==> config.mk <==
export PLATFORM = asap7
export DESIGN_NAME = seg_scan_driver
export DESIGN_NICKNAME = d
export VERILOG_FILES = /design/src/rtl/seg_pkg.sv /design/src/rtl/seg_scan_timer.sv /design/src/rtl/seg_scan_driver.sv
export SDC_FILE = /design/constraint.sdc
export NUM_CORES = 1
export LEC_CHECK = 0
export ABC_AREA = 1
export BUFFER_PORTS_ARGS = -buffer_cell BUFx2_ASAP7_75t_R
export CAP_MARGIN = 20
export CORE_MARGIN = 1.5
export CORE_UTILIZATION = 40
export CORNER = TC
export DETAILED_ROUTE_END_ITERATION = 12
export GPL_TIMING_DRIVEN = 1
export PLACE_DENSITY = 0.59
export SLEW_MARGIN = 20
export SYNTH_ARGS = -nofsm -noshare
export SYNTH_HDL_FRONTEND = slang
export SYNTH_SLANG_ARGS = --single-unit
export TNS_END_PERCENT = 10
==> constraint.sdc <==
# times in ps, capacitances in fF
create_clock -name CLK -period 263 [get_ports CLK]
set_input_delay 39.45 -clock CLK [delete_from_list [all_inputs] [get_ports CLK]]
set_output_delay 39.45 -clock CLK [all_outputs]
set_load 2 [all_outputs]
==> src/rtl/seg_pkg.sv <==
// Shared 7-segment decode table, segment bit indices and per-slot scan states.
// SEG bit order is a..g on bits 0..6.
package seg_pkg;

    localparam int SEG_A = 0;
    localparam int SEG_B = 1;
    localparam int SEG_C = 2;
    localparam int SEG_D = 3;
    localparam int SEG_E = 4;
    localparam int SEG_F = 5;
    localparam int SEG_G = 6;

    typedef enum logic {
        BLANK = 1'b0,
        ON    = 1'b1
    } scan_state_t;

    function automatic logic [6:0] hex_to_seg(input logic [3:0] nib);
        logic [6:0] seg;
        case (nib)
            4'h0:    seg = 7'h3F;
            4'h1:    seg = 7'h06;
            4'h2:    seg = 7'h5B;
            4'h3:    seg = 7'h4F;
            4'h4:    seg = 7'h66;
            4'h5:    seg = 7'h6D;
            4'h6:    seg = 7'h7D;
            4'h7:    seg = 7'h07;
            4'h8:    seg = 7'h7F;
            4'h9:    seg = 7'h6F;
            4'hA:    seg = 7'h77;
            4'hB:    seg = 7'h7C;
            4'hC:    seg = 7'h39;
            4'hD:    seg = 7'h5E;
            4'hE:    seg = 7'h79;
            default: seg = 7'h71;
        endcase
        return seg;
    endfunction

endpackage

==> src/rtl/seg_scan_timer.sv <==
// Purpose: per-digit slot timer, BLANK_CYCLES blanked then PRESCALE-BLANK_CYCLES lit.
// Latency: on_start/slot_end are combinational strobes in the cycle before the state changes.
// Backpressure: none, free-running once out of reset.
module seg_scan_timer #(
    parameter int PRESCALE     = 12000,
    parameter int BLANK_CYCLES = 16
) (
    input  logic core_clk,
    input  logic srst_n,
    output logic slot_end,
    output logic on_start
);
    import seg_pkg::*;

    localparam int CNT_W = $clog2(PRESCALE);
    localparam logic [CNT_W-1:0] CNT_LAST   = CNT_W'(PRESCALE - 1);
    localparam logic [CNT_W-1:0] BLANK_LAST = CNT_W'(BLANK_CYCLES - 1);

    scan_state_t      state, state_nxt;
    logic [CNT_W-1:0] cnt, cnt_nxt;

    always_ff @(posedge core_clk) begin
        if (!srst_n) begin
            state <= BLANK;
            cnt   <= '0;
        end else begin
            state <= state_nxt;
            cnt   <= cnt_nxt;
        end
    end

    always_comb begin
        state_nxt = state;
        cnt_nxt   = cnt + 1'b1;
        slot_end  = 1'b0;
        on_start  = 1'b0;
        case (state)
            BLANK: begin
                if (cnt == BLANK_LAST) begin
                    on_start  = 1'b1;
                    state_nxt = ON;
                end
            end
            ON: begin
                if (cnt == CNT_LAST) begin
                    slot_end  = 1'b1;
                    state_nxt = BLANK;
                    cnt_nxt   = '0;
                end
            end
            default: begin
                state_nxt = BLANK;
                cnt_nxt   = '0;
            end
        endcase
    end

endmodule

==> src/rtl/seg_scan_driver.sv <==
// Purpose: double-buffered, blank-gapped scan driver for a multiplexed 7-segment display; LEADING_ZERO_BLANK_EN blanks leading zero digits.
// Latency: registered outputs; a load is displayed from the next frame start (at most NUM_DIGITS*PRESCALE+BLANK_CYCLES cycles).
// Backpressure: none, load is always accepted and the newest value wins.
module seg_scan_driver #(
    parameter int NUM_DIGITS    = 2,
    parameter int PRESCALE      = 12000,
    parameter int BLANK_CYCLES  = 16,
    parameter int SEG_ACT_LOW   = 0,
    parameter int DIGIT_ACT_LOW = 0
) (
    input  logic                    CLK,
    input  logic                    RESETN,
    input  logic [4*NUM_DIGITS-1:0] hex_in,
    input  logic                    load,
    output logic [6:0]              SEG,
    output logic [NUM_DIGITS-1:0]   DIGIT,
    output logic                    frame_tick
);
    import seg_pkg::*;

    localparam int IDX_W = (NUM_DIGITS > 1) ? $clog2(NUM_DIGITS) : 1;
    localparam logic [IDX_W-1:0]      IDX_LAST  = IDX_W'(NUM_DIGITS - 1);
    localparam logic [6:0]            SEG_INV   = (SEG_ACT_LOW != 0) ? 7'h7F : 7'h00;
    localparam logic [NUM_DIGITS-1:0] DIGIT_INV = (DIGIT_ACT_LOW != 0) ? {NUM_DIGITS{1'b1}}
                                                                       : {NUM_DIGITS{1'b0}};

    logic                    slot_end;
    logic                    on_start;
    logic                    wrap;
    logic [IDX_W-1:0]        idx;
    logic [4*NUM_DIGITS-1:0] shadow;
    logic [4*NUM_DIGITS-1:0] pending;
    logic                    pend_flag;
    logic [3:0]              cur_nib;
    logic                    lz_blank;
    logic [6:0]              seg_on;
    logic [NUM_DIGITS-1:0]   digit_on;

    seg_scan_timer #(
        .PRESCALE    (PRESCALE),
        .BLANK_CYCLES(BLANK_CYCLES)
    ) u_timer (
        .core_clk(CLK),
        .srst_n  (RESETN),
        .slot_end(slot_end),
        .on_start(on_start)
    );

    // Last ON cycle of the last digit: the only point where shadow may change.
    assign wrap = slot_end && (idx == IDX_LAST);

    always_comb begin
        cur_nib     = shadow[4*idx +: 4];
        digit_on    = '0;
        digit_on[idx] = 1'b1;
`ifdef LEADING_ZERO_BLANK_EN
        lz_blank    = (idx != '0) && ((shadow >> (4*idx)) == '0);
`else
        lz_blank    = 1'b0;
`endif
        seg_on      = lz_blank ? 7'h00 : hex_to_seg(cur_nib);
    end

    always_ff @(posedge CLK) begin
        if (!RESETN) begin
            idx        <= '0;
            shadow     <= '0;
            pending    <= '0;
            pend_flag  <= 1'b0;
            frame_tick <= 1'b0;
            SEG        <= SEG_INV;
            DIGIT      <= DIGIT_INV;
        end else begin
            frame_tick <= wrap;

            if (slot_end) begin
                idx <= wrap ? '0 : idx + 1'b1;
            end

            if (load) begin
                pending <= hex_in;
            end

            // A load landing on the wrap bypasses pending so the newest value is shown at once.
            if (wrap && load) begin
                shadow    <= hex_in;
                pend_flag <= 1'b0;
            end else if (wrap && pend_flag) begin
                shadow    <= pending;
                pend_flag <= 1'b0;
            end else if (load) begin
                pend_flag <= 1'b1;
            end

            if (on_start) begin
                SEG   <= seg_on ^ SEG_INV;
                DIGIT <= digit_on ^ DIGIT_INV;
            end else if (slot_end) begin
                SEG   <= SEG_INV;
                DIGIT <= DIGIT_INV;
            end
        end
    end

endmodule

# == Yosys cells after proc, flatten, opt, wreduce, memory -nomap -nowiden ==
# Memories as Yosys holds them, arrays and structs flattened.
# Cells that the tools add are included.
# totals
reg_bits,43
latchBits,0
ramBits,0
romBits,112
input_bits,11
output_inout_bits,10
n_memories,1
# classes
n_addsub,2
n_mul,0
div,0
order_cmp,2
n_eq_ne,2
shift,1
n_mux,17
n_bitwise,2
n_reduce_logical,7
# memory_table
memory,words,word_bits,rd,rd_clocked_by_memory_dff,wr,line_no,rtl
(no name shown),16,7,1,0,0,seg_pkg.sv:20,case (nib)
# op_table
cell,count
14-bit 2-to-1 mux,2
8-bit 2-to-1 mux,2
14-bit by 1-bit adder with 14-bit output (second input constant),1
14-bit == test (second input constant),1
14-bit by 4-bit == test with 1-bit output (second input constant),1
7-bit 2-to-1 mux,2
8-bit by 4-bit indexed part select with 4-bit output,1
1-bit 2-to-1 mux,7
1-bit logical AND,4
2-bit 2-to-1 mux,2
2-bit nonzero test,2
3-bit OR reduction,1
1-bit by 2-bit less-than comparator with 1-bit output (second input constant),1
1-bit inverter,2
1-bit one-hot mux with 2 select lines,1
1-bit adder (second input constant),1
1-bit demux with 1-bit select,1
1-bit greater-or-equal comparator (second input constant),1

# == Depth between registers and ports, before layout ==
# depth
ltp_word,7
ltp_mapped,9
mapped_depth_nobuf,9

# == By module ==
# Synthesis repeated with hierarchy kept, for this count alone.
# unflattened
cells_unflattened,296
area_unflattened_um2,36.814
# modules_own_cells
module,n_inst,cells_per_inst,area_each_um2,seq_area_each_um2
seg_scan_driver,1,189,23.620,8.165
seg_scan_timer,1,107,13.195,4.374

# == Worst setup path before layout ==
# No wires, ideal clock.
# synth_timing
kind,register -> register
startpoint,register u_timer.cnt[9]
endpoint,register shadow[0]
setup_time_ps,20.5
arrival_ps,235.5
t_required_ps,242.5
slack_ps,7.0
path_stages_with_launch,7
path_buffers,0
synth_period_minus_slack_ps,256.0
cell_sequence,DFFHQNx1 -> NOR2x2 -> NAND3x1 -> NOR3x2 -> NAND3x2 -> AOI21x1 -> NOR2x1
# synth_via
elab_chain_cells,6
elab_cells_between_ends,8
classes_between,eq/ne: 1; mux: 3; reduce/logical: 4
# synth_rtl
element,line_no,rtl
"start, declared",seg_scan_timer.sv:20,"logic [CNT_W-1:0] cnt, cnt_nxt;"
"start signal, assigned",seg_scan_timer.sv:28,cnt <= cnt_nxt;
14-bit == test (*),seg_scan_timer.sv:45,if (cnt == CNT_LAST) begin
1-bit 2-to-1 mux (*),seg_scan_timer.sv:45,
1-bit 2-to-1 mux (*),seg_scan_timer.sv:37,case (state)
1-bit logical AND (*),seg_scan_driver.sv:50,assign wrap = slot_end && (idx == IDX_LAST);
"1-bit logical AND, on equally long branches","seg_scan_driver.sv:85, seg_scan_driver.sv:88",
8-bit 2-to-1 mux or 2-bit nonzero test (tied branches),-,
"end signal, assigned",seg_scan_driver.sv:86,shadow <= hex_in;
"end signal, assigned",seg_scan_driver.sv:89,shadow <= pending;
"end, declared",seg_scan_driver.sv:31,logic [4*NUM_DIGITS-1:0] shadow;
# Mark *: on every way between the ends. The rest lies on a longest branch, timed or not.
# A chain may end at the register's enable or synchronous reset.

# == Worst setup path after layout ==
# layout_timing
startpoint,register u_timer.cnt[8]
endpoint,register SEG[3]
# layout_via
elab_chain_cells,4
elab_cells_between_ends,8
classes_between,eq/ne: 2; mux: 5; reduce/logical: 1
# layout_rtl
element,line_no,rtl
14-bit by 4-bit == test with 1-bit output or 14-bit == test (tied branches),"seg_scan_timer.sv:39, seg_scan_timer.sv:45",
"1-bit 2-to-1 mux, on equally long branches","seg_scan_timer.sv:39, seg_scan_timer.sv:45",
1-bit 2-to-1 mux,seg_scan_timer.sv:37,
7-bit 2-to-1 mux or 2-bit nonzero test (tied branches),-,
"end signal, assigned",seg_scan_driver.sv:96,SEG <= seg_on ^ SEG_INV;
"end, declared",seg_scan_driver.sv:15,"output logic [6:0] SEG,"
# Several ways; a longest one is shown, not always the timed one.

==> impl_metrics.py <==
metrics = {
    "detailed_routing": {
        "avgViaCountPerCell": 5.64,
        "dr.pass1.iters": 3,
        "drc": 0,
        "vias": 2465,
        "drt_iter0_markers": 42,
        "wire_per_inst_um": 1.44,
        "drtAntennaViolNets": 0,
        "drt_wl_total_um": 631,
    },
    "global_route": {
        "grt_overflow_total": 0,
        "grt.total_usage": 0.0483,
        "grt_max_degree": 21,
        "grt_pass1_wl_mm": 1.07,
        "grt_pass1_vias": 2379,
    },
    "min_path": {
        "hp-start": "hex_in[4]",
        "min_path_cells": 4,
        "hp-class": "in2reg",
        "min_to": "pending[4]",
    },
    "final_layout": {
        "synthToLayoutAreaGrowth_pct": 18.2,
        "fin_nets": 375,
        "drive_above_1_share": 0.337,
        "antennaDiodeCount": 0,
        "fillers": 520,
        "final_core_util": 0.483,
        "fin_area_um2": 46.1,
    },
    "placed_design": {
        "port_buffers": 20,
        "dpl.hpwl_um": 486,
        "gp_congestion": 0.524,
        "dpl_cell_area_um2": 44.0,
    },
    "synth": {
        "syn_inst": 306,
        "synth_nets": 317,
        "synth-seq-cells": 43,
        "synth_area_leader_cell": "DFFHQNx1",
        "netlist_area_um2": 39.0,
        "synth_top_area_frac": 0.321,
        "ys.warnings.count": 1,
        "yosys.cell_types.count": 27,
        "synth_area_leaders": "DFFHQNx1 32%, AOI21x1 9.6%, NAND2x1 8.7%",
        "syn_area_per_cell_um2": 0.128,
        "seq_area_frac_synth": 0.321,
    },
    "clock_tree": {
        "clock-root-buffer": "BUFx2",
        "htree_levels": 2,
        "clk_latency_ps": 57,
        "cts_buffer_depth": 2,
        "clock_sinks": 43,
        "cts_buffers": 5,
        "clkTransAtPathRegs_ps": 45,
        "cts_tree": "built",
    },
    "sta": {
        "drv_slew": 0,
        "grt_setup_unrepaired": "true",
        "fin_skew_ps": 5.82,
        "period_share": 0.982,
        "clock.fmax_mhz": 3870,
        "hold_violations": 0,
        "tightest_slew_ps": 93.4,
        "finalSetupTns_ps": 0,
        "setup_viol": 0,
        "fin_crit_ps": 258,
        "maxSlewHeadroom": 0.708,
        "holdWs_ps": 14.0,
    },
    "die": {
        "core_area_um2": 95.5,
        "initial_core_util": 0.408,
        "die_w_um": 12.9,
        "dieHeight_um": 12.9,
        "rows": 36,
        "pin_count": 21,
        "dieArea_um2": 166,
    },
    "power": {
        "ir_drop_mv": 2.27,
        "powerDensity_mw_per_mm2": 7290,
        "power.leakage_nw": 44.4,
    },
    "setup_path": {
        "cp_max_fo": 7,
        "regToRegSetupSlack_ps": 5,
        "r2r-end": "SEG[3]",
        "reg2reg_from": "u_timer.cnt[8]",
        "cp-end-kind": "register",
        "required_ps": 304,
        "start_kind": "register",
        "r2r_cells": 8,
        "path_class": "reg2reg",
        "crit_arrival_ps": 299,
    },
    "flow_run": {
        "maxCapViolCount": 0,
    },
    "status": {
        "outcome": "finished clean",
    },
}
[worst max-delay path, cell delays in order, from the launching register on]
cell	delay, ps
DFFHQNx1	78
INVx1	25
NOR2x1	16
NAND2x1	19
NOR2x2	16
NAND3x2	28
AND2x4	32
NAND2x1	13
AOI21x1	12
[registers in the layout (all words and copies together), names as in the netlist]
register	count
u_timer.cnt	14
pending	8
shadow	8
SEG	7
DIGIT	2
frame_tick	1
idx	1
pend_flag	1
u_timer.state	1
[metrics by stage]
stage / cells / power, mW / worst slack, ps
3_3_place_gp: 415 / 0.234 / 6.09
2_1_floorplan: 306 / 0.228 / 6.98
6_report: 437 / 0.336 / 4.84
5_1_grt: 437 / 0.346 / -5.24
4_1_cts: 431 / 0.338 / 1.76
3_5_place_dp: 415 / 0.234 / 6.70
[kinds of logic after synthesis]
logic type             Yosys count  share of synthesized area
AOI/OAI and AO/OA               79                      0.223
buffers and inverters           58                     0.0867
DFF                             43                      0.321
and+or+nand+nor                126                      0.368
[layer usage]
metal	vias up	track usage	routed length, µm
M1	1090	-	-
M2	1318	0.122	310
M3	46	0.0868	283
M4	11	0.0154	23
M5	0	0.0116	13
M6	0	0	0
M7	-	0	0
[cell usage in the layout, fill, tap and decap left out, types with 11 or more instances in the layout]
cell type | netlist | routed
AND3x1 | 12 | 12
AO21x1 | 12 | 12
AOI21x1 | 32 | 32
BUFx2 | 4 | 31
BUFx3 | 3 | 33
DFFHQNx1 | 43 | 43
INVx1 | 43 | 42
NAND2x1 | 39 | 37
NAND2x2 | 9 | 11
NAND3x1 | 12 | 12
NOR2x1 | 21 | 19
OAI21x1 | 25 | 25
[cell usage after synthesis (all sizes together)]
library cell,n
NAND2,48
INV,47
DFFHQN,43
AOI21,32
NOR2,28
OAI21,25
NAND3,15
AND2,12
AND3,12
AO21,12
BUF,11
OA21,10
NOR3,5
AND4,4
OR3,2
[report_power, final]
part	leakage, nW	internal, mW	switching (mW)	total, mW
logic	34.0	0.0121	0.0168	0.0289
clock network	0.853	0.0395	0.0695	0.109
registers	9.50	0.195	0.00305	0.198
total	44.4	0.247	0.0894	0.336
[area by class of cell]
class                   count  area, µm²  area share
inverters                  47       2.17      0.0471
clock buffers               6      0.569      0.0123
well taps                  72       2.10      0.0455
clock inverters             2      0.175     0.00380
flip-flops and latches     43       12.5       0.272
repair buffers             62       5.22       0.113
multi-input cells         205       23.3       0.506
[worst max path at each step]
| stage | from | to |
|---|---|---|
| after floorplan | u_timer.cnt[9] | shadow[0] |
| after global placement | idx | SEG[6] |
| after detailed placement | idx | SEG[6] |
| after CTS | idx | SEG[6] |
| after global routing | u_timer.cnt[8] | SEG[3] |
| final | u_timer.cnt[8] | SEG[3] |
[repair_timing]
action	4_1_cts	5_1_grt
endpoints found under the hold margin	6	0
setup endpoints to repair	2	11
setup buffers	2	6
pin swaps	0	8
resized for setup	0	5
hold buffers	6	0
(Power assumes the default switching activity.)
